This design was run with modified .lib files in place of the original ASAP7 PDK's. Gate delays, capacitances and power were changed (see the excerpt below), so these are not the results of the original ASAP7. The PDK's .lef, .gds and wire RC files are unchanged.

$ cat src/rtl/rv32_multicycle_ctrl.sv
// Multicycle control FSM for the RV32I core: sequences FETCH/DECODE/EXEC/MEM/WB
// over a shared datapath with a single variable-latency memory port.
module rv32_multicycle_ctrl (
    input  logic        clk,
    input  logic        rst,
    input  logic [31:0] instr,
    input  logic        breq,
    input  logic        brlt,
    input  logic        mem_ready,
    output logic        mem_req,
    output logic        mem_we,
    output logic        pc_we,
    output logic        ir_we,
    output logic        reg_we,
    output logic        pc_sel,
    output logic [2:0]  imm_sel,
    output logic        br_un,
    output logic        a_sel,
    output logic        b_sel,
    output logic [3:0]  alu_sel,
    output logic [1:0]  wb_sel,
    output logic        illegal,
    output logic [2:0]  state
);
    typedef enum logic [2:0] {
        S_FETCH  = 3'd0,
        S_DECODE = 3'd1,
        S_EXEC   = 3'd2,
        S_MEM    = 3'd3,
        S_WB     = 3'd4,
        S_TRAP   = 3'd5
    } state_t;

    localparam logic [6:0] OPC_R      = 7'b0110011;
    localparam logic [6:0] OPC_IMM    = 7'b0010011;
    localparam logic [6:0] OPC_LOAD   = 7'b0000011;
    localparam logic [6:0] OPC_STORE  = 7'b0100011;
    localparam logic [6:0] OPC_BRANCH = 7'b1100011;
    localparam logic [6:0] OPC_JAL    = 7'b1101111;
    localparam logic [6:0] OPC_JALR   = 7'b1100111;
    localparam logic [6:0] OPC_LUI    = 7'b0110111;
    localparam logic [6:0] OPC_AUIPC  = 7'b0010111;

    localparam logic [3:0] ALU_ADD   = 4'd0;
    localparam logic [3:0] ALU_PASSB = 4'd10;

    state_t      cur_state;
    logic [6:0]  opcode;
    logic [6:0]  funct7;
    logic [2:0]  funct3;
    logic        is_load, is_store, is_branch, is_jump;
    logic        legal, taken;
    logic [2:0]  dec_imm;
    logic        dec_a, dec_b;
    logic [3:0]  dec_alu;
    logic        unused_fields;

    assign opcode        = instr[6:0];
    assign funct3        = instr[14:12];
    assign funct7        = instr[31:25];
    assign unused_fields = ^{instr[24:15], instr[11:7]};
    assign is_load       = (opcode == OPC_LOAD);
    assign is_store      = (opcode == OPC_STORE);
    assign is_branch     = (opcode == OPC_BRANCH);
    assign is_jump       = (opcode == OPC_JAL) || (opcode == OPC_JALR);

    // alt selects SUB for funct3 000 and SRA for funct3 101
    function automatic logic [3:0] alu_from_funct3(input logic [2:0] f3, input logic alt);
        case (f3)
            3'b000:  return alt ? 4'd1 : 4'd0;
            3'b001:  return 4'd2;
            3'b010:  return 4'd3;
            3'b011:  return 4'd4;
            3'b100:  return 4'd5;
            3'b101:  return alt ? 4'd7 : 4'd6;
            3'b110:  return 4'd8;
            default: return 4'd9;
        endcase
    endfunction

    always_comb begin
        legal   = 1'b0;
        dec_imm = 3'd0;
        dec_a   = 1'b0;
        dec_b   = 1'b0;
        dec_alu = ALU_ADD;
        case (opcode)
            OPC_R: begin
                legal   = (funct7 == 7'b0000000) ||
                          (funct7 == 7'b0100000 && (funct3 == 3'b000 || funct3 == 3'b101));
                dec_alu = alu_from_funct3(funct3, funct7[5]);
            end
            OPC_IMM: begin
                if (funct3 == 3'b001)
                    legal = (funct7 == 7'b0000000);
                else if (funct3 == 3'b101)
                    legal = (funct7 == 7'b0000000) || (funct7 == 7'b0100000);
                else
                    legal = 1'b1;
                dec_b   = 1'b1;
                dec_alu = alu_from_funct3(funct3, funct3 == 3'b101 && funct7[5]);
            end
            OPC_LOAD: begin
                legal = (funct3 == 3'b010);
                dec_b = 1'b1;
            end
            OPC_STORE: begin
                legal   = (funct3 == 3'b010);
                dec_imm = 3'd1;
                dec_b   = 1'b1;
            end
            OPC_BRANCH: begin
                legal   = (funct3 != 3'b010) && (funct3 != 3'b011);
                dec_imm = 3'd2;
                dec_a   = 1'b1;
                dec_b   = 1'b1;
            end
            OPC_JAL: begin
                legal   = 1'b1;
                dec_imm = 3'd4;
                dec_a   = 1'b1;
                dec_b   = 1'b1;
            end
            OPC_JALR: begin
                legal = (funct3 == 3'b000);
                dec_b = 1'b1;
            end
            OPC_LUI: begin
                legal   = 1'b1;
                dec_imm = 3'd3;
                dec_b   = 1'b1;
                dec_alu = ALU_PASSB;
            end
            OPC_AUIPC: begin
                legal   = 1'b1;
                dec_imm = 3'd3;
                dec_a   = 1'b1;
                dec_b   = 1'b1;
            end
            default: legal = 1'b0;
        endcase
    end

    always_comb begin
        case (funct3)
            3'b000:         taken = breq;
            3'b001:         taken = !breq;
            3'b100, 3'b110: taken = brlt;
            3'b101, 3'b111: taken = !brlt;
            default:        taken = 1'b0;
        endcase
    end

    always_ff @(posedge clk or posedge rst) begin
        if (rst) begin
            cur_state <= S_FETCH;
            illegal   <= 1'b0;
        end else begin
            case (cur_state)
                S_FETCH:  if (mem_ready) cur_state <= S_DECODE;
                S_DECODE: begin
                    if (legal) begin
                        cur_state <= S_EXEC;
                    end else begin
                        cur_state <= S_TRAP;
                        illegal   <= 1'b1;
                    end
                end
                S_EXEC: begin
                    if (is_branch)
                        cur_state <= S_FETCH;
                    else if (is_load || is_store)
                        cur_state <= S_MEM;
                    else
                        cur_state <= S_WB;
                end
                S_MEM:    if (mem_ready) cur_state <= is_store ? S_FETCH : S_WB;
                S_WB:     cur_state <= S_FETCH;
                S_TRAP:   cur_state <= S_TRAP;
                default:  cur_state <= S_FETCH;
            endcase
        end
    end

    // Operand and ALU selects stay valid from EXEC through WB so MEM/WB reuse the EXEC result
    always_comb begin
        mem_req = 1'b0;
        mem_we  = 1'b0;
        pc_we   = 1'b0;
        ir_we   = 1'b0;
        reg_we  = 1'b0;
        pc_sel  = 1'b0;
        imm_sel = 3'd0;
        br_un   = 1'b0;
        a_sel   = 1'b0;
        b_sel   = 1'b0;
        alu_sel = ALU_ADD;
        wb_sel  = 2'd0;
        case (cur_state)
            S_FETCH: begin
                mem_req = 1'b1;
                ir_we   = mem_ready;
            end
            S_DECODE: imm_sel = dec_imm;
            S_EXEC: begin
                imm_sel = dec_imm;
                a_sel   = dec_a;
                b_sel   = dec_b;
                alu_sel = dec_alu;
                if (is_branch) begin
                    br_un  = funct3[1];
                    pc_we  = 1'b1;
                    pc_sel = taken;
                end
            end
            S_MEM: begin
                imm_sel = dec_imm;
                a_sel   = dec_a;
                b_sel   = dec_b;
                alu_sel = dec_alu;
                mem_req = 1'b1;
                mem_we  = is_store;
                pc_we   = is_store && mem_ready;
            end
            S_WB: begin
                imm_sel = dec_imm;
                a_sel   = dec_a;
                b_sel   = dec_b;
                alu_sel = dec_alu;
                reg_we  = 1'b1;
                pc_we   = 1'b1;
                pc_sel  = is_jump;
                wb_sel  = is_load ? 2'd0 : (is_jump ? 2'd2 : 2'd1);
            end
            default: ;
        endcase
        if (rst) begin
            mem_req = 1'b0;
            mem_we  = 1'b0;
            pc_we   = 1'b0;
            ir_we   = 1'b0;
            reg_we  = 1'b0;
        end
    end

    assign state = cur_state;
endmodule

$ cat config.mk
export PLATFORM = asap7
export DESIGN_NAME = rv32_multicycle_ctrl
export DESIGN_NICKNAME = d
export VERILOG_FILES = /design/src/rtl/rv32_multicycle_ctrl.sv
export SDC_FILE = /design/constraint.sdc
export NUM_CORES = 1
export LEC_CHECK = 0
export BC_NLDM_LIB_FILES = /design/modified/asap7sc7p5t_AO_RVT_FF_nldm_211120.lib /design/modified/asap7sc7p5t_INVBUF_RVT_FF_nldm_220122.lib /design/modified/asap7sc7p5t_OA_RVT_FF_nldm_211120.lib /design/modified/asap7sc7p5t_SIMPLE_RVT_FF_nldm_211120.lib /design/modified/asap7sc7p5t_SEQ_RVT_FF_nldm_220123.lib
export BUFFER_PORTS_ARGS = -buffer_cell BUFx2_ASAP7_75t_R
export CORE_MARGIN = 1.5
export CORE_UTILIZATION = 45
export CORNER = BC
export DETAILED_ROUTE_END_ITERATION = 8
export GPL_ROUTABILITY_DRIVEN = 0
export HOLD_SLACK_MARGIN = 2.0
export PLACE_DENSITY = 0.82
export SLEW_MARGIN = 20
export SYNTH_ARGS = -nofsm -noshare
export SYNTH_HDL_FRONTEND = slang
export SYNTH_SLANG_ARGS = --single-unit
$ cat constraint.sdc
# times in ps, capacitances in fF
create_clock -name clk -period 150 [get_ports clk]
set_input_delay 0 -clock clk [delete_from_list [all_inputs] [get_ports clk]]
set_output_delay 0 -clock clk [all_outputs]
set_load 0.5 [all_outputs]
$ cat asap7_excerpts/config.mk
# From asap7/config.mk (excerpt)
# The design's config.mk overrides what is set with ?=.
export DONT_USE_CELLS          = *x1p*_ASAP7* *xp*_ASAP7*
export DONT_USE_CELLS          += SDF* ICG*
export IO_PLACER_H             ?= M4
export IO_PLACER_V             ?= M5
export PLACE_DENSITY ?= 0.60
export MIN_ROUTING_LAYER       ?= M2
export MIN_CLK_ROUTING_LAYER   ?= M4
export MAX_ROUTING_LAYER       ?= M7
$ cat asap7_excerpts/tech.lef
# From asap7/lef/asap7_tech_1x_201209.lef (excerpt)
LAYER M1
  TYPE ROUTING ;
  DIRECTION VERTICAL ;
  PITCH 0.036 ;
  WIDTH 0.018 ;
END M1
LAYER M2
  TYPE ROUTING ;
  DIRECTION HORIZONTAL ;
  WIDTH 0.018 ;
  PITCH 0.045 0.036 ;
END M2
LAYER M3
  TYPE ROUTING ;
  DIRECTION VERTICAL ;
  PITCH 0.036 ;
  WIDTH 0.018 ;
END M3
LAYER M4
  TYPE ROUTING ;
  DIRECTION HORIZONTAL ;
  PITCH 0.048 ;
  WIDTH 0.024 ;
END M4
LAYER M5
  TYPE ROUTING ;
  DIRECTION VERTICAL ;
  PITCH 0.048 ;
  WIDTH 0.024 ;
END M5
LAYER M6
  TYPE ROUTING ;
  DIRECTION HORIZONTAL ;
  PITCH 0.064 ;
  WIDTH 0.032 ;
END M6
LAYER M7
  TYPE ROUTING ;
  DIRECTION VERTICAL ;
  PITCH 0.064 ;
  WIDTH 0.032 ;
  TYPE ROUTING ;
  DIRECTION VERTICAL ;
END M7
# From asap7/lef/asap7sc7p5t_28_R_1x_220121a.lef (excerpt)
SITE asap7sc7p5t
  CLASS CORE ;
  SIZE 0.054 BY 0.270 ;
END asap7sc7p5t
$ cat asap7_excerpts/setRC.tcl
# From asap7/setRC.tcl (excerpt)
# kohm/um and fF/um, for estimates until the routed wires are extracted.
set_layer_rc -layer M2 -resistance 4.62311E-02 -capacitance 1.84542E-01
set_layer_rc -layer M3 -resistance 3.63251E-02 -capacitance 1.53955E-01
set_layer_rc -layer M4 -resistance 2.03083E-02 -capacitance 1.89434E-01
set_layer_rc -layer M5 -resistance 1.93005E-02 -capacitance 1.71593E-01
set_layer_rc -layer M6 -resistance 1.18619E-02 -capacitance 1.76146E-01
set_layer_rc -layer M7 -resistance 1.25311E-02 -capacitance 1.47030E-01
set_wire_rc -signal -resistance 3.23151E-02 -capacitance 1.73323E-01
set_wire_rc -clock -resistance 5.13971E-02 -capacitance 1.44549E-01
$ cat asap7_excerpts/modified/cells.lib
/* modified .lib: these are not the original PDK's values */
/* Excerpt of the modified library that the flow read. Cells: for some kinds of gate, the type with
   the most total area after synthesis of run 1. Some cells of the worst setup path after layout of
   run 1 are included. Delay tables are given for some arcs of that path, cut to the rows and
   columns near its slews and loads. The other tables are samples, cut to their first index points.
   All files have the units and conditions of the first. Everything else is left out. */
/* /design/modified/asap7sc7p5t_AO_RVT_FF_nldm_211120.lib (modified) */
library (asap7sc7p5t_AO_RVT_FF_nldm_211120) {
  delay_model : table_lookup;
  capacitive_load_unit (1,ff);
  leakage_power_unit : "1pW";
  time_unit : "1ps";
  voltage_unit : "1V";
  nom_voltage : 0.77;
  lu_table_template (delay_template_7x7_x1) {
    variable_1 : input_net_transition;
    variable_2 : total_output_net_capacitance;
  }
  cell (AO21x1_ASAP7_75t_R) {
    area : 0.08748;
    leakage_power () {
      value : 82.8353;
    }
    pin (Y) {
      direction : output;
      function : "(A1 * A2) + (B)";
      timing () {
        related_pin : "A1";
        timing_sense : positive_unate;
        timing_type : combinational;
        cell_rise (delay_template_7x7_x1) {
          index_1 ("5, 10, 20");
          index_2 ("0.72, 1.44, 2.88");
          values ( \
            "11.8133, 13.9926, 17.896", \
            "12.6544, 14.8373, 18.7356", \
            "14.0471, 16.2699, 20.2096" \
          );
        }
      }
    }
    pin (A1) {
      direction : input;
      capacitance : 0.570407;
    }
    pin (A2) {
      direction : input;
      capacitance : 0.583439;
    }
    pin (B) {
      direction : input;
      capacitance : 0.583706;
    }
  }
}
/* /design/modified/asap7sc7p5t_INVBUF_RVT_FF_nldm_220122.lib (modified) */
library (asap7sc7p5t_INVBUF_RVT_FF_nldm_211120) {
  lu_table_template (delay_template_7x7_x1) {
    variable_1 : input_net_transition;
    variable_2 : total_output_net_capacitance;
  }
  cell (BUFx2_ASAP7_75t_R) {
    area : 0.0729;
    leakage_power () {
      value : 93.9369;
    }
    pin (Y) {
      direction : output;
      function : "A";
      timing () {
        related_pin : "A";
        timing_sense : positive_unate;
        timing_type : combinational;
        cell_fall (delay_template_7x7_x1) {
          index_1 ("5, 10");
          index_2 ("1.44, 2.88");
          values ( \
            "9.64447, 11.236", \
            "10.8238, 12.4165" \
          );
        }
      }
    }
    pin (A) {
      direction : input;
      capacitance : 0.403929;
    }
  }
  cell (INVx1_ASAP7_75t_R) {
    area : 0.04374;
    leakage_power () {
      value : 30.3331;
    }
    pin (Y) {
      direction : output;
      function : "!A";
      timing () {
        related_pin : "A";
        timing_sense : negative_unate;
        timing_type : combinational;
        cell_rise (delay_template_7x7_x1) {
          index_1 ("5, 10");
          index_2 ("0.72, 1.44");
          values ( \
            "2.83143, 3.90805", \
            "3.63719, 4.82483" \
          );
        }
      }
    }
    pin (A) {
      direction : input;
      capacitance : 0.642693;
    }
  }
}
/* /design/modified/asap7sc7p5t_OA_RVT_FF_nldm_211120.lib (modified) */
library (asap7sc7p5t_OA_RVT_FF_nldm_211120) {
  lu_table_template (delay_template_7x7_x1) {
    variable_1 : input_net_transition;
    variable_2 : total_output_net_capacitance;
  }
  cell (OA21x2_ASAP7_75t_R) {
    area : 0.10206;
    leakage_power () {
      value : 124.313;
    }
    pin (Y) {
      direction : output;
      function : "(A1 * B) + (A2 * B)";
      timing () {
        related_pin : "A1";
        timing_sense : positive_unate;
        timing_type : combinational;
        cell_rise (delay_template_7x7_x1) {
          index_1 ("5, 10");
          index_2 ("1.44, 2.88");
          values ( \
            "8.99466, 10.45", \
            "9.83512, 11.2908" \
          );
        }
      }
    }
    pin (A1) {
      direction : input;
      capacitance : 0.43285;
    }
    pin (A2) {
      direction : input;
      capacitance : 0.453943;
    }
    pin (B) {
      direction : input;
      capacitance : 0.445425;
    }
  }
}
/* /design/modified/asap7sc7p5t_SIMPLE_RVT_FF_nldm_211120.lib (modified) */
library (asap7sc7p5t_SIMPLE_RVT_FF_nldm_250407) {
  lu_table_template (delay_template_7x7) {
    variable_1 : input_net_transition;
    variable_2 : total_output_net_capacitance;
  }
  power_lut_template (power_template_7x7) {
    variable_1 : input_transition_time;
    variable_2 : total_output_net_capacitance;
  }
  cell (AND2x2_ASAP7_75t_R) {
    area : 0.08748;
    cell_leakage_power : 58.4893;
    leakage_power () {
      value : 58.4893;
    }
    pin (Y) {
      direction : output;
      function : "(A * B)";
      internal_power () {
        related_pin : "B";
        rise_power (power_template_7x7) {
          index_1 ("5, 10, 20");
          index_2 ("1.44, 2.88, 5.76");
          values ( \
            "0.739167, 0.76385, 0.787608", \
            "0.72799, 0.749565, 0.775727", \
            "0.713924, 0.727269, 0.755292" \
          );
        }
      }
    }
    pin (A) {
      direction : input;
      capacitance : 0.486353;
    }
    pin (B) {
      direction : input;
      capacitance : 0.496229;
    }
  }
  cell (AND3x1_ASAP7_75t_R) {
    area : 0.08748;
    pin (Y) {
      direction : output;
      function : "(A * B * C)";
      timing () {
        related_pin : "B";
        timing_sense : positive_unate;
        timing_type : combinational;
        cell_rise (delay_template_7x7) {
          index_1 ("5, 10");
          index_2 ("1.44, 2.88, 5.76");
          values ( \
            "17.8268, 21.9198, 29.2789", \
            "18.6904, 22.7874, 30.1493" \
          );
        }
      }
    }
    pin (A) {
      direction : input;
      capacitance : 0.561857;
    }
    pin (B) {
      direction : input;
      capacitance : 0.526704;
    }
    pin (C) {
      direction : input;
      capacitance : 0.555059;
    }
  }
  cell (MAJx2_ASAP7_75t_R) {
    area : 0.13122;
    cell_leakage_power : 99.2873;
    leakage_power () {
      value : 99.2873;
    }
    pin (Y) {
      direction : output;
      function : "(A * B) + (A * C) + (B * C)";
      timing () {
        related_pin : "A";
        timing_sense : positive_unate;
        timing_type : combinational;
        cell_rise (delay_template_7x7) {
          index_1 ("5, 10");
          index_2 ("1.44, 2.88, 5.76");
          values ( \
            "9.88002, 11.4086, 14.0235", \
            "10.7387, 12.2649, 14.8735" \
          );
        }
      }
    }
    pin (A) {
      direction : input;
      capacitance : 0.640286;
    }
    pin (B) {
      direction : input;
      capacitance : 1.21318;
    }
    pin (C) {
      direction : input;
      capacitance : 1.04475;
    }
  }
  cell (NAND2x1_ASAP7_75t_R) {
    area : 0.08748;
    cell_leakage_power : 52.5764;
    leakage_power () {
      value : 52.5764;
    }
    pin (Y) {
      direction : output;
      function : "(!A) + (!B)";
      timing () {
        related_pin : "B";
        timing_sense : negative_unate;
        timing_type : combinational;
        cell_rise (delay_template_7x7) {
          index_1 ("5, 10");
          index_2 ("0.72, 1.44, 2.88, 5.76");
          values ( \
            "4.11154, 5.48598, 8.10295, 13.1753", \
            "5.15055, 6.54482, 9.16753, 14.2755" \
          );
        }
      }
      internal_power () {
        related_pin : "B";
        rise_power (power_template_7x7) {
          index_1 ("5, 10");
          index_2 ("0.72, 1.44, 2.88");
          values ( \
            "0.303021, 0.3313, 0.357174", \
            "0.276373, 0.300908, 0.329445" \
          );
        }
      }
    }
    pin (A) {
      direction : input;
      capacitance : 0.884764;
    }
    pin (B) {
      direction : input;
      capacitance : 0.886051;
    }
  }
  cell (NOR2x1_ASAP7_75t_R) {
    area : 0.08748;
    cell_leakage_power : 29.8174;
    leakage_power () {
      value : 29.8174;
    }
    pin (Y) {
      direction : output;
      function : "(!A * !B)";
      timing () {
        related_pin : "A";
        timing_sense : negative_unate;
        timing_type : combinational;
        cell_fall (delay_template_7x7) {
          index_1 ("10, 20");
          index_2 ("0.72, 1.44");
          values ( \
            "7.11866, 8.63234", \
            "9.04554, 10.9644" \
          );
        }
      }
    }
    pin (A) {
      direction : input;
      capacitance : 0.893341;
    }
    pin (B) {
      direction : input;
      capacitance : 0.905436;
    }
  }
  cell (OR2x2_ASAP7_75t_R) {
    area : 0.08748;
    pin (Y) {
      direction : output;
      function : "(A) + (B)";
      timing () {
        related_pin : "B";
        timing_sense : positive_unate;
        timing_type : combinational;
        cell_rise (delay_template_7x7) {
          index_1 ("10, 20, 40");
          index_2 ("1.44, 2.88");
          values ( \
            "9.77795, 11.3026", \
            "11.5825, 13.1054", \
            "14.0941, 15.658" \
          );
        }
      }
    }
    pin (A) {
      direction : input;
      capacitance : 0.505225;
    }
    pin (B) {
      direction : input;
      capacitance : 0.503397;
    }
  }
  cell (OR3x1_ASAP7_75t_R) {
    area : 0.08748;
    cell_leakage_power : 61.1576;
    leakage_power () {
      value : 61.1576;
    }
    pin (Y) {
      direction : output;
      function : "(A) + (B) + (C)";
    }
    pin (A) {
      direction : input;
      capacitance : 0.575252;
    }
    pin (B) {
      direction : input;
      capacitance : 0.539605;
    }
    pin (C) {
      direction : input;
      capacitance : 0.568716;
    }
  }
  cell (TIEHIx1_ASAP7_75t_R) {
    area : 0.04374;
    cell_leakage_power : 0.458368;
    leakage_power () {
      value : 0.458368;
    }
    pin (H) {
      direction : output;
      function : "1";
    }
  }
  cell (XNOR2x2_ASAP7_75t_R) {
    area : 0.16038;
    cell_leakage_power : 101.881;
    leakage_power () {
      value : 101.881;
    }
    pin (Y) {
      direction : output;
      function : "(A * B) + (!A * !B)";
      timing () {
        related_pin : "A";
        timing_sense : non_unate;
        timing_type : combinational;
        cell_rise (delay_template_7x7) {
          index_1 ("5, 10, 20");
          index_2 ("1.44, 2.88");
          values ( \
            "19.6985, 21.8526", \
            "20.7962, 22.9553", \
            "22.7173, 24.8737" \
          );
        }
      }
    }
    pin (A) {
      direction : input;
      capacitance : 0.963194;
    }
    pin (B) {
      direction : input;
      capacitance : 0.902763;
    }
  }
}
/* /design/modified/asap7sc7p5t_SEQ_RVT_FF_nldm_220123.lib (modified) */
library (asap7sc7p5t_SEQ_RVT_FF_nldm_220123) {
  lu_table_template (delay_template_7x7) {
    variable_1 : input_net_transition;
    variable_2 : total_output_net_capacitance;
  }
  power_lut_template (passive_power_template_7x1) {
    variable_1 : input_transition_time;
  }
  cell (DFFASRHQNx1_ASAP7_75t_R) {
    area : 0.37908;
    leakage_power () {
      value : 125.843;
    }
    pin (QN) {
      direction : output;
      function : "IQN";
      timing () {
        related_pin : "CLK";
        timing_sense : non_unate;
        timing_type : rising_edge;
        cell_fall (delay_template_7x7) {
          index_1 ("5, 10");
          index_2 ("2.88, 5.76, 11.52");
          values ( \
            "49.0944, 59.2094, 75.522", \
            "50.7092, 60.8211, 77.1331" \
          );
        }
      }
    }
    pin (CLK) {
      direction : input;
      capacitance : 0.52831;
      internal_power () {
        when : "(!D * !RESETN * !SETN * !QN)";
        rise_power (passive_power_template_7x1) {
          index_1 ("5, 10");
          values ( \
            "0.31443, 0.30988" \
          );
        }
      }
    }
    pin (D) {
      direction : input;
      capacitance : 0.6546;
    }
    pin (RESETN) {
      direction : input;
      capacitance : 0.843054;
    }
    pin (SETN) {
      direction : input;
      capacitance : 1.22268;
    }
    ff (IQN,IQNN) {
      clear : "!SETN";
      clocked_on : "CLK";
      next_state : "!D";
      preset : "!RESETN";
    }
  }
}
(results with the modified .lib)
# [After elaboration in Yosys (flattened, before gate mapping)]
# Cells that the tools add are included.
[word_totals] ff_bits=4 input_bits=37 out_inout_bits=22
[classes] n_eq_ne=26 muxes=43 bitwise=1 reduce_logical=26
[op_table] cell="4-bit one-hot mux with 7 select lines" n=2
[op_table] cell="7-bit by 6-bit equality test with 1-bit output, second input constant" n=4
[op_table] cell="1-bit two-way mux" n=23
[op_table] cell="7-bit equality test, second input constant" n=3
[op_table] cell="3-bit two-way mux" n=7
[op_table] cell="3-bit equality test, second input constant" n=6
[op_table] cell="3-bit one-hot mux with 5 select lines" n=1
[op_table] cell="7-bit by 5-bit equality test with 1-bit output, second input constant" n=2
[op_table] cell="3-bit by 2-bit equality test with 1-bit output, second input constant" n=4
[op_table] cell="3-bit one-hot mux with 4 select lines" n=1
[op_table] cell="4-bit one-hot mux with 3 select lines" n=1
[op_table] cell="2-bit OR reduction" n=5
[op_table] cell="3-bit OR reduction" n=3
[op_table] cell="8-bit OR reduction" n=1
[op_table] cell="7-bit by 2-bit equality test with 1-bit output, second input constant" n=1
[op_table] cell="7-bit zero test" n=1
[op_table] cell="3-bit by 1-bit equality test with 1-bit output, second input constant" n=2
[op_table] cell="3-bit zero test" n=2
[op_table] cell="2-bit two-way mux" n=3
[op_table] cell="3-bit by 2-bit != test with 1-bit output, second input constant" n=2
[op_table] cell="1-bit one-hot mux with 6 select lines" n=1
[op_table] cell="1-bit logical OR" n=5
[op_table] cell="1-bit logical AND" n=4
[op_table] cell="4-bit two-way mux" n=1
[op_table] cell="other kinds (8)" n=11

# [Logic depth before layout (Yosys ltp)]
# Gate-level depths: netlist of run 1.
[depth] ltp_word=7 ltp_mapped=7 depth_no_buf=6

# [Worst setup path before layout of run 1]
# Ideal clock, no wire load.
[synth_path] path_type="register to register" startpoint="register cur_state[2], in the netlist state[2]" endpoint="register cur_state[0], in the netlist state[0]" setup_ps=15.7 arrival_time_ps=111.4 slack_ps=22.9 path_stages_with_launch=7 path_buffers=1 synth_period_minus_slack_ps=127.1 path_cell_list="DFFASRHQNx1 > BUFx2 > INVx1 > OR3x1 > OR4x1 > OA211x2 > AOI21x1"
[synth_via] elab_chain_cells=3
[synth_rtl] item="start: declaration" line="47" rtl="state_t cur_state;"
[synth_rtl] item="start signal: assignment" line="177" rtl="S_MEM: if (mem_ready) cur_state <= is_store ? S_FETCH : S_WB;"
[synth_rtl] item="3-bit by 2-bit equality test with 1-bit output or 3-bit zero test (tied branches)" line="159" rtl="case (cur_state)"
[synth_rtl] item="2-bit != test (no line)"
[synth_rtl] item="2-bit AND reduction (no line)"
# Parallel ways exist; a longest one is shown, timed or not.
# A chain may end at the register's enable or synchronous reset.

# [Worst setup path in the final report of run 1]
[layout_path] startpoint="register cur_state[2], in the netlist state[2]" endpoint="output imm_sel[0]"
[layout_via] elab_chain_cells=3
[layout_rtl] item="3-bit by 2-bit equality test with 1-bit output, or another cell as far along" line="199" rtl="case (cur_state)"
[layout_rtl] item="4-bit OR reduction (no line) (*)"
[layout_rtl] item="3-bit two-way mux (*)" line="199"
[layout_rtl] item="end: declaration" line="16" rtl="output logic [2:0] imm_sel,"
# Every way passes the cells marked *; elsewhere a longest branch is shown, timed or not.

# [Use of the excerpt's cells after synthesis of run 1]
[synth_cell_usage] cell_type="DFFASRHQNx1" n=4 total_area_um2=1.516
[synth_cell_usage] cell_type="NAND2x1" n=13 total_area_um2=1.137
[synth_cell_usage] cell_type="AND2x2" n=11 total_area_um2=0.962
[synth_cell_usage] cell_type="OR3x1" n=10 total_area_um2=0.875
[synth_cell_usage] cell_type="AO21x1" n=9 total_area_um2=0.787
[synth_cell_usage] cell_type="NOR2x1" n=9 total_area_um2=0.787
[synth_cell_usage] cell_type="AND3x1" n=8 total_area_um2=0.700
[synth_cell_usage] cell_type="INVx1" n=16 total_area_um2=0.700
[synth_cell_usage] cell_type="BUFx2" n=9 total_area_um2=0.656
[synth_cell_usage] cell_type="OA21x2" n=5 total_area_um2=0.510
[synth_cell_usage] cell_type="OR2x2" n=4 total_area_um2=0.350
[synth_cell_usage] cell_type="XNOR2x2" n=2 total_area_um2=0.321
[synth_cell_usage] cell_type="MAJx2" n=1 total_area_um2=0.131
[synth_cell_usage] cell_type="TIEHIx1" n=1 total_area_um2=0.044
[synth_cell_usage] cell_type="types not in the excerpt (14)" n=26 total_area_um2=3.106
[synth_cell_usage] cell_type="all cells" n=128 total_area_um2=12.583

# [Worst setup path after layout of run 1, arc by arc]
# With extracted wires. A load is pins plus wire; the timer also models wire resistance, so a delay can differ from the table's value at that load.
[layout_launch] path_type="register to output" launch_clk_at_ps=16.7
[layout_path_arcs] cell_type="DFFASRHQNx1" arc="CLK to QN" edge_in_out="rise to fall" input_wire_delay_ps=0.0 input_slew_ps=5.1 fanout=5 load_cap_fF=3.96 arc_delay_ps=52.6 t_out_ps=69.3
[layout_path_arcs] cell_type="BUFx3" arc="A to Y" edge_in_out="fall to fall" input_wire_delay_ps=0.5 input_slew_ps=35.4 fanout=5 load_cap_fF=4.14 arc_delay_ps=16.7 t_out_ps=86.6
[layout_path_arcs] cell_type="NAND2x1" arc="B to Y" edge_in_out="fall to rise" input_wire_delay_ps=0.2 input_slew_ps=8.2 fanout=2 load_cap_fF=1.69 arc_delay_ps=6.6 t_out_ps=93.3
[layout_path_arcs] cell_type="OR2x2" arc="B to Y" edge_in_out="rise to rise" input_wire_delay_ps=0.1 input_slew_ps=10.2 fanout=2 load_cap_fF=1.46 arc_delay_ps=9.8 t_out_ps=103.2
[layout_path_arcs] cell_type="AND3x1" arc="B to Y" edge_in_out="rise to rise" input_wire_delay_ps=0.1 input_slew_ps=5.2 fanout=3 load_cap_fF=2.80 arc_delay_ps=21.7 t_out_ps=125.0
[layout_path_arcs] cell_type="NOR2x1" arc="A to Y" edge_in_out="rise to fall" input_wire_delay_ps=0.1 input_slew_ps=19.7 fanout=1 load_cap_fF=0.44 arc_delay_ps=8.2 t_out_ps=133.3
[layout_path_arcs] cell_type="BUFx2" arc="A to Y" edge_in_out="fall to fall" input_wire_delay_ps=0.0 input_slew_ps=8.3 fanout=1 load_cap_fF=0.78 arc_delay_ps=9.7 t_out_ps=143.0
[layout_path_end] arrival_time_ps=143.1 required_ps=150.0 slack_ps=6.9

(results with the modified .lib)
==> run metrics, run 1 <==
status=finished clean; FF-to-FF Start=state[2]; gr busiest metal=M3; kind of critical path=reg -> out; Inserted Clock Buffers=3; GR Util M3=between 10% and 20%; CTS tree=done; H-tree levels=1; Final TNS setup=0 ps; Final nets=214; hold path endpoint=state[0]; Arr. time, crit path=about 140 ps; top-area cell type share of the netlist area=between 10 and 15%; DIE WIDTH=8.29 microns; hold wc startpoint=instr[4]; Die Ht=roughly 8.3 microns; max_slew headroom=roughly 89%; final setup violation count=0; Clock Path Buffers=2; footprint of the multi-input gates=slightly below 10 sq um; Final Worst Setup Slack=6.89 ps; Hold Path Depth=4; period utilization=a little over nine tenths; Synth Warn #=1; largest cells by area after synthesis=DFFASRHQNx1 12%, NAND2x1 9.0%, AND2x2 7.6%; Finished Layout Cells=around 210; CTS resizes=0; Worst path slowest cell=DFFASRHQNx1; DRC=0; worst vdd ir=6.87 mV; Worst-Margin Slew=around 37 ps; Reg area=~1.5 sq um; P&R area growth vs syn=35.7%; First-pass DRT Iterations=2; ANT nets after route=0; crit-path leading delay family=flip-flops; CTS Hold Bufs=4; Core Rows=19; largest net degree at the start of global routing=12; WP data required=roughly 150 ps; Critical Path Sink Type=output port; Critical Path Start Type=register; total power=0.000326 W; Crit path largest cell delay=about 53 ps; crit-path cells=BUFx3 -> NAND2x1 -> OR2x2 -> AND3x1 -> NOR2x1 -> BUFx2; Placed Cells=between 200 and 250; first-pass GRT wire length=roughly 520 microns; initial DRC count=roughly 60; wl on M2=103 microns; Core Area=between 20 and 30 sq um; min-delay worst type=in -> reg; WL/cell=1.51 microns; dpl hpwl=~270 microns; DR WL M3=roughly 150 microns; M4 WL=37 microns; routed vias/inst=between 6 and 7; Post-Route Skew=between 0.5 and 0.6 ps; diode count=0; Tot GR Track Use=under 10%; Yosys cell types=28; sequential element share of the synthesized area=between 10% and 20%; TritonCTS sink count=4; vias in the first global route=approximately 1.2k; Synth area leader=DFFASRHQNx1; syn avg cell area=just under 0.1 sq um; post-CTS setup buffer count=0; CP max FO=5; Worst-path clk slew=5 ps; Synth Flop Type=DFFASRHQNx1; Top Ports=~60; die footprint=approximately 69 sq um; clock latency on the worst-skew pair=about 17 ps; Synth Instances=~130; number of max-cap violations=0; global route overflow=0; Reg-to-Reg End=state[0]; Cell Area, Synth=12.6 sq um; FF+latch count, synth=4; Port Buffers=43; CTS root buf=BUFx2; Critical Path Stages=6; Pleak=a little under 10 nW; worst slack at placement=~19 ps; WP buf/inv=2; M4 Track Usage GR=roughly 2.0%; max-slew violation count=0; RSZ-0062 raised after global routing=false; final WL=321 microns; number of cells on the worst reg-to-reg path=5; fill cell count=~150; routed via count=around 1.3k; M2 Usage GRT=10.7%; fraction of final layout cells sized beyond drive strength 1=47.4%; r2r setup slk=between 15 and 20 ps; Post-synth ARST share=100%; fin crit period=between 100 and 150 ps; Initial Util=roughly 47%; final hold violation count=0; FMAX=~7000 MHz; WHS=approximately 3.2 ps; P per Cell Area=~19000 nW/um^2
==> synthesized netlist by cell type, drive strengths merged (3+ instances only) <==
master,instances
INV,16
NAND2,13
AND2,12
OR3,10
AO21,9
BUF,9
NOR2,9
AND3,8
OA21,5
AND4,4
DFFASRHQN,4
OR2,4
OA211,3
OAI21,3
OR4,3
OR5,3
==> worst max path at each step <==
stage                   from    endpoint
floorplan           state[2]    state[0]
global placement    state[2]    state[0]
detailed placement  state[2]    state[0]
CTS                 state[2]  imm_sel[0]
global route        state[2]  imm_sel[0]
finish              state[2]  imm_sel[0]
==> flip-flops by register name (all words and copies together) (netlist names) <==
signal,flops
state,3
illegal,1
==> cell usage in the layout, fill, tap and decap left out <==
cell	Yosys	routed
OR3x1	10	10
TIEHIx1	1	4
OA211x2	3	3
AO22x1	1	1
OR2x2	4	4
AO21x1	9	9
AND3x1	8	8
NAND2x1	13	13
MAJx2	1	1
NAND3x1	1	1
OR5x1	3	3
AND2x4	1	1
AOI21x1	2	2
BUFx3	0	3
AND5x1	2	2
DFFASRHQNx1	4	4
AO32x1	1	1
OAI21x1	3	3
XOR2x2	1	1
OR4x1	3	3
INVx1	16	16
BUFx2	9	50
OA22x2	1	1
NOR2x1	9	9
AND4x1	3	3
XNOR2x2	2	2
OA21x2	5	5
AND2x2	11	11
AND4x2	1	1
==> per-layer routing <==
metal  vias to the layer above  part of all wire (%)
M3                         103                    47
M7                           -                     0
M2                         657                    32
M5                           0                   8.7
M1                         529                     -
M4                          28                    12
M6                           0                     0
==> metrics by stage <==
stage / util [%] / area [sq um]
after floorplan: - / 12.7
after global placement: 61.6 / 16.6
after detailed placement: 61.6 / 16.6
after CTS: 63.5 / 17.1
after global routing: 63.5 / 17.1
final: 63.5 / 17.1
==> final cells by class <==
| class | count | area share [%] |
|---|---|---|
| inverters | 16 | 4.10 |
| well taps | 38 | 6.49 |
| multi-input cells | 98 | 56.6 |
| flip-flops and latches | 4 | 8.88 |
| repair buffers | 50 | 21.6 |
| clock buffers | 3 | 1.28 |
| tie cells | 4 | 1.02 |
==> worst min-delay path: stages <==
cell,delay [ps]
BUFx2,9
OR4x1,8
OA211x2,9
AOI21x1,5
==> cell families after synthesis <==
| family | after synthesis | share of synthesized area [%] |
|---|---|---|
| fa+ha+maj | 1 | 1.04 |
| compound gates | 25 | 20.9 |
| simple gates | 69 | 51.1 |
| other cells | 1 | 0.348 |
| xor+xnor | 3 | 3.82 |
| buf+inv | 25 | 10.8 |
| flops | 4 | 12.1 |
==> where the power goes <==
group | internal (W) | total (W) | switching [W]
logic | 0.000128 | 0.000232 | 0.000104
clock network | 0.0000238 | 0.0000383 | 0.0000145
registers | 0.0000459 | 0.0000563 | 0.0000105
total | 0.000197 | 0.000326 | 0.000129
(Power assumes the default switching activity.)
==> run 2: changes to the inputs <==
Settings changed: PLACE_DENSITY 0.82 to 0.85.
(results with the modified .lib)
==> run 2 against run 1 <==
Against the previous run:
- sequential cell count is the same
- design area is the same
- global-route usage grew 0.20 points
- via count grew 0.30%
- total power grew 0.23%
- sequential power is essentially flat
- first-iteration DRC count shrank 31%
- die area is the same
- critical endpoint is now pc_we
- largest power group unchanged
==> run metrics, run 2 (synthesized netlist as in run 1, its figures left out) <==
WP data required=150 ps (about the same); global route overflow=0 (unchanged); Arr. time, crit path=142 ps (was 143 ps); die footprint=68.7 sq um (unchanged); diode count=0 (unchanged); status=finished clean (unchanged); final WL=321 microns (unchanged); final hold violation count=0 (unchanged); max-slew violation count=0 (unchanged); max FFs per register=3 (unchanged); P&R area growth vs syn=35.7% (unchanged); Die Ht=8.29 microns (unchanged); Final nets=214 (unchanged); Post-Route Skew=0.856 ps (was 0.582 ps); crit-path cells=BUFx3 -> INVx1 -> AND3x1 -> AND4x1 -> OR3x1 -> AND2x2 -> BUFx2 (was BUFx3 -> NAND2x1 -> OR2x2 -> AND3x1 -> NOR2x1 -> BUFx2); post-CTS setup buffer count=0 (unchanged); max_slew headroom=88.8% (was 88.5%); initial DRC count=42 (was 61); commonest non-fill, non-tap cell in the layout=BUFx2 (unchanged); First-pass DRT Iterations=2 (unchanged); number of max-cap violations=0 (unchanged); Pleak=9.73 nW (unchanged); period utilization=95.0% (was 95.4%); Critical Path Sink Type=output port (unchanged); H-tree levels=1 (unchanged); Top Ports=59 (unchanged); RSZ-0062 raised after global routing=false (unchanged); Port Buffers=43 (unchanged); worst vdd ir=7.09 mV (was 6.87 mV); Initial Util=46.8% (unchanged); crit-path leading delay family=simple AND/OR/NAND/NOR gates (was flip-flops); Tot GR Track Use=5.69% (was 5.49%); WP buf/inv=3 (was 2); Worst-path clk slew=5 ps (about the same); FMAX=7020 MHz (was 6990 MHz); DRC=0 (unchanged); dpl hpwl=277 microns (was 275 microns); WL/cell=1.51 microns (unchanged); Crit path largest cell delay=37 ps (was 53 ps); CTS root buf=BUFx2 (unchanged); Final TNS setup=0 ps (unchanged); kind of critical path=reg -> out (unchanged); DIE WIDTH=8.29 microns (unchanged); largest net degree at the start of global routing=12 (unchanged); Finished Cell Area=17.1 sq um (unchanged); first-pass GRT wire length=528 microns (was 515 microns); Worst path slowest cell=DFFASRHQNx1 (unchanged); Critical Path Start Type=register (unchanged); Finished Layout Cells=213 (unchanged); footprint of the multi-input gates=9.67 sq um (unchanged); fraction of final layout cells sized beyond drive strength 1=47.4% (unchanged); CTS resizes=0 (unchanged); routed via count=1321 (was 1317); clock latency on the worst-skew pair=17 ps (about the same); Placed Cells=206 (unchanged); ANT nets after route=0 (unchanged); fill cell count=162 (was 153); Clock Path Buffers=2 (unchanged); total power=0.000327 W (was 0.000326 W); Reg area=1.52 sq um (unchanged); Core Rows=19 (unchanged); Core Area=26.9 sq um (unchanged); CTS tree=done (unchanged); vias in the first global route=1230 (was 1246); min-delay worst type=in -> reg (unchanged); routed vias/inst=6.20 (was 6.18); fin crit period=142 ps (was 143 ps); Inserted Clock Buffers=3 (unchanged); CP max FO=6 (was 5); dpl cell area=16.6 sq um (unchanged); Worst-Margin Slew=35.8 ps (was 36.7 ps); commonest cells after routing, fill and taps aside=50 x BUFx2, 16 x INVx1, 13 x NAND2x1, 11 x AND2x2, 10 x OR3x1 (unchanged); final setup violation count=0 (unchanged); P per Cell Area=19100 nW/um^2 (about the same); TritonCTS sink count=4 (unchanged); WHS=3.98 ps (was 3.22 ps)
-- run 2: cell counts in the layout (fill, tap and decap cells not counted) --
No cell type changed its count.
-- run 2: worst paths after layout --
kind / start / slack [ps] / cells past startpoint / to
hold reg to reg: illegal / 34 / 1 / illegal
hold / removal: instr[4] / 4 / 4 / state[1]
min in group asynchronous: rst / 5 / 5 / state[1]
setup reg to reg: state[2] / 17 / 5 / state[0]
setup / recovery: state[1] / 8 / 7 / pc_we
max in group asynchronous: rst / 132 / 5 / state[0]
-- run 2: area by class of cell --
class	instances	area share (%)
Multi-Input combinational cell	98	56.6
Timing Repair Buffer	50	21.6
Tie cell	4	1.02
Inverter	16	4.10
Clock buffer	3	1.28
Sequential cell	4	8.88
Tap cell	38	6.49
-- run 2: where the power goes --
part	internal (W)	leakage, nW	total, W	switching [W]
logic	0.000128	9.28	0.000232	0.000104
registers	0.0000459	0.317	0.0000562	0.0000103
clock network	0.0000238	0.141	0.0000385	0.0000147
total	0.000197	9.73	0.000327	0.000129
-- run 2: per-stage QoR --
| step | util, % | setup WS [ps] |
|---|---|---|
| after floorplan | - | 22.9 |
| after global routing | 63.5 | 3.59 |
| after global placement | 61.6 | 20.3 |
| after CTS | 63.5 | 8.64 |
| final | 63.5 | 7.53 |
| after detailed placement | 61.6 | 19.9 |
-- run 2: timing repair --
item | CTS | global route
hold endpoints to repair | 5 | 0
endpoints found under the setup margin | 0 | 0
hold buffers | 4 | 0
-- run 2: tightest hold or removal path: stages --
cell,delay (ps)
BUFx2,9
OR4x1,8
OAI21x1,3
AO21x1,11
-- run 2: per-layer routing --
| layer | share of wire (%) | wire length (microns) | GRT usage (%) | vias up |
|---|---|---|---|---|
| M3 | 45 | 146 | 10.9 | 106 |
| M5 | 10 | 32 | 3.24 | 0 |
| M2 | 31 | 99 | 11.5 | 657 |
| M4 | 13 | 43 | 2.16 | 29 |
| M6 | 0 | 0 | 0 | 0 |
| M1 | - | - | - | 529 |
| M7 | 0 | 0 | 0 | - |
==> run 3: changes to the inputs <==
Settings changed: GPL_TIMING_DRIVEN from default to 0.
(results with the modified .lib)
==> run 3 against run 2 <==
Against the previous run:
- register-to-register slack is essentially flat
- critical path type unchanged
- design area grew 0.60%
- sequential cell count unchanged
- first-iteration DRC count down 21%
==> run metrics, run 3 (synthesized netlist as in run 1, its figures left out) <==
DIE WIDTH=8.29 microns (unchanged); clock latency on the worst-skew pair=18 ps (was 17 ps); Final nets=216 (was 214); CTS tree=done (unchanged); largest net degree at the start of global routing=11 (was 12); fraction of final layout cells sized beyond drive strength 1=48.0% (was 47.4%); clock share of power=12.2% (was 11.8%); ANT nets after route=0 (unchanged); fin crit period=147 ps (was 142 ps); Clock Path Buffers=2 (unchanged); Pleak=9.73 nW (about the same); Arr. time, crit path=147 ps (was 142 ps); crit-path leading delay family=simple AND/OR/NAND/NOR gates (unchanged); P&R area growth vs syn=36.5% (was 35.7%); Critical Path Start Type=register (unchanged); number of max-cap violations=0 (unchanged); Tot GR Track Use=6.02% (was 5.69%); WP buf/inv=3 (unchanged); CP max FO=6 (unchanged); H-tree levels=1 (unchanged); crit-path cells=BUFx2 -> INVx1 -> AND3x1 -> AND4x1 -> OR3x1 -> AND2x2 -> BUFx2 (was BUFx3 -> INVx1 -> AND3x1 -> AND4x1 -> OR3x1 -> AND2x2 -> BUFx2); final WL=332 microns (was 321 microns); Die Ht=8.29 microns (unchanged); CTS root buf=BUFx2 (unchanged); Critical Path Sink Type=output port (unchanged); die footprint=68.7 sq um (unchanged); number of cells on the worst reg-to-reg path=6 (was 5); TritonCTS sink count=4 (unchanged); FF-to-FF Start=state[0] (was state[2]); Core Rows=19 (unchanged); status=finished clean (unchanged); Inserted Clock Buffers=3 (unchanged); routed via count=1339 (was 1321); WP data required=150 ps (about the same); min-delay worst type=in -> reg (unchanged); final setup violation count=0 (unchanged); routed vias/inst=6.23 (was 6.20); Worst-path clk slew=6 ps (was 5 ps); hold path endpoint=state[0] (was state[1]); first-pass GRT wire length=546 microns (was 528 microns); Port Buffers=39 (was 43); worst vdd ir=7.39 mV (was 7.09 mV); Worst-Margin Slew=24.5 ps (was 35.8 ps); max-slew violation count=0 (unchanged); P_sw=0.000129 W (about the same); Post-Route Skew=0.724 ps (was 0.856 ps); Switching Share=39.5% (was 39.6%); Reg area=1.52 sq um (unchanged); P per Cell Area=19000 nW/um^2 (was 19100 nW/um^2); most used cell, CP=BUFx2; RSZ-0062 raised after global routing=false (unchanged); total power=0.000327 W (about the same); hold wc startpoint=instr[4] (unchanged); max_slew headroom=92.4% (was 88.8%); internal power component=0.000198 W (was 0.000197 W); WL/cell=1.54 microns (was 1.51 microns); Hold Path Depth=4 (unchanged); initial DRC count=33 (was 42); Core Area=26.9 sq um (unchanged); worst slack at placement=18.3 ps (was 19.9 ps); Top Ports=59 (unchanged); DRC=0 (unchanged); global route overflow=0 (unchanged); Comb power frac=73.3% (was 71.0%); fill cell count=155 (was 162); Final TNS setup=0 ps (unchanged); kind of critical path=reg -> out (unchanged); diode count=0 (unchanged); commonest non-fill, non-tap cell in the layout=BUFx2 (unchanged); Worst path slowest cell=DFFASRHQNx1 (unchanged); commonest cells after routing, fill and taps aside=55 x BUFx2, 16 x INVx1, 13 x NAND2x1, 11 x AND2x2, 10 x OR3x1 (was 50 x BUFx2, 16 x INVx1, 13 x NAND2x1, 11 x AND2x2, 10 x OR3x1); final hold violation count=0 (unchanged); vias in the first global route=1290 (was 1230); Seq pwr share=14.5% (was 17.2%); FMAX=6820 MHz (was 7020 MHz); DR WL M3=153 microns (was 146 microns); wl on M2=113 microns (was 99 microns); post-CTS setup buffer count=0 (unchanged); Reg-to-Reg End=state[0] (unchanged); footprint of the multi-input gates=9.67 sq um (unchanged); First-pass DRT Iterations=2 (unchanged); max FFs per register=3 (unchanged); r2r setup slk=17 ps (about the same); Initial Util=46.8% (unchanged); Final Worst Setup Slack=3.43 ps (was 7.53 ps); dpl hpwl=288 microns (was 277 microns); period utilization=97.7% (was 95.0%); Crit path largest cell delay=38 ps (was 37 ps); M4 WL=32 microns (was 43 microns)
run 3: cell count changes in the layout (fill, tap and decap cells not counted):
| cell | change |
|---|---|
| BUFx2 | +5 |
| BUFx3 | -3 |
run 3: worst reg2reg max path: stages (launching register included):
cell	delay, ps
DFFASRHQNx1	38
BUFx2	16
INVx1	8
OR3x1	15
OR4x1	19
OA211x2	15
AOI21x1	8
run 3: worst max-delay path by stage:
stage              from  cells after the start       end  slack, ps
3_5_place_dp   state[0]                      6  state[0]         18
3_3_place_gp   state[0]                      6  state[0]         18
4_1_cts        state[1]                      7     pc_we          4
6_report       state[1]                      7     pc_we          3
5_1_grt        state[0]                      7     pc_we      0.009
2_1_floorplan  state[2]                      6  state[0]         23
run 3: power groups by stage:
stage               clock [W]  combinational, W  sequential, W
floorplan                   0          0.000189      0.0000476
global placement            0          0.000234      0.0000478
detailed placement          0          0.000238      0.0000478
CTS                 0.0000393          0.000240      0.0000475
global route        0.0000423          0.000251      0.0000480
finish              0.0000398          0.000239      0.0000474
run 3: through the flow:
stage               cell area (sq um)  cells  hold WS (ps)  utilization, %
floorplan                        12.7    131         -8.77               -
global placement                 16.7    208          4.04            62.0
detailed placement               16.7    208          5.02            62.0
CTS                              17.2    215          2.49            63.9
global route                     17.2    215          2.76            63.9
finish                           17.2    215          2.73            63.9
run 3: final cells by class:
type	instances	area share [%]
buffer	9	3.82
clock buffer	3	1.27
tie	4	1.02
tap	38	6.45
timing repair buffer	43	18.3
inverter	16	4.07
sequential	4	8.83
multi-input combinational	98	56.3
run 3: timing repair:
item / 4_1_cts / 5_1_grt
resized for setup: 0 / 0
hold endpoints to repair: 5 / 0
hold buffers: 4 / 0
run 3: per-layer routing:
layer	track usage, %	share of wire (%)	vias up
M7	0	0	-
M6	0	0	0
M5	3.85	9.3	0
M4	1.50	9.6	29
M3	11.9	46	96
M2	12.1	34	681
M1	-	-	533
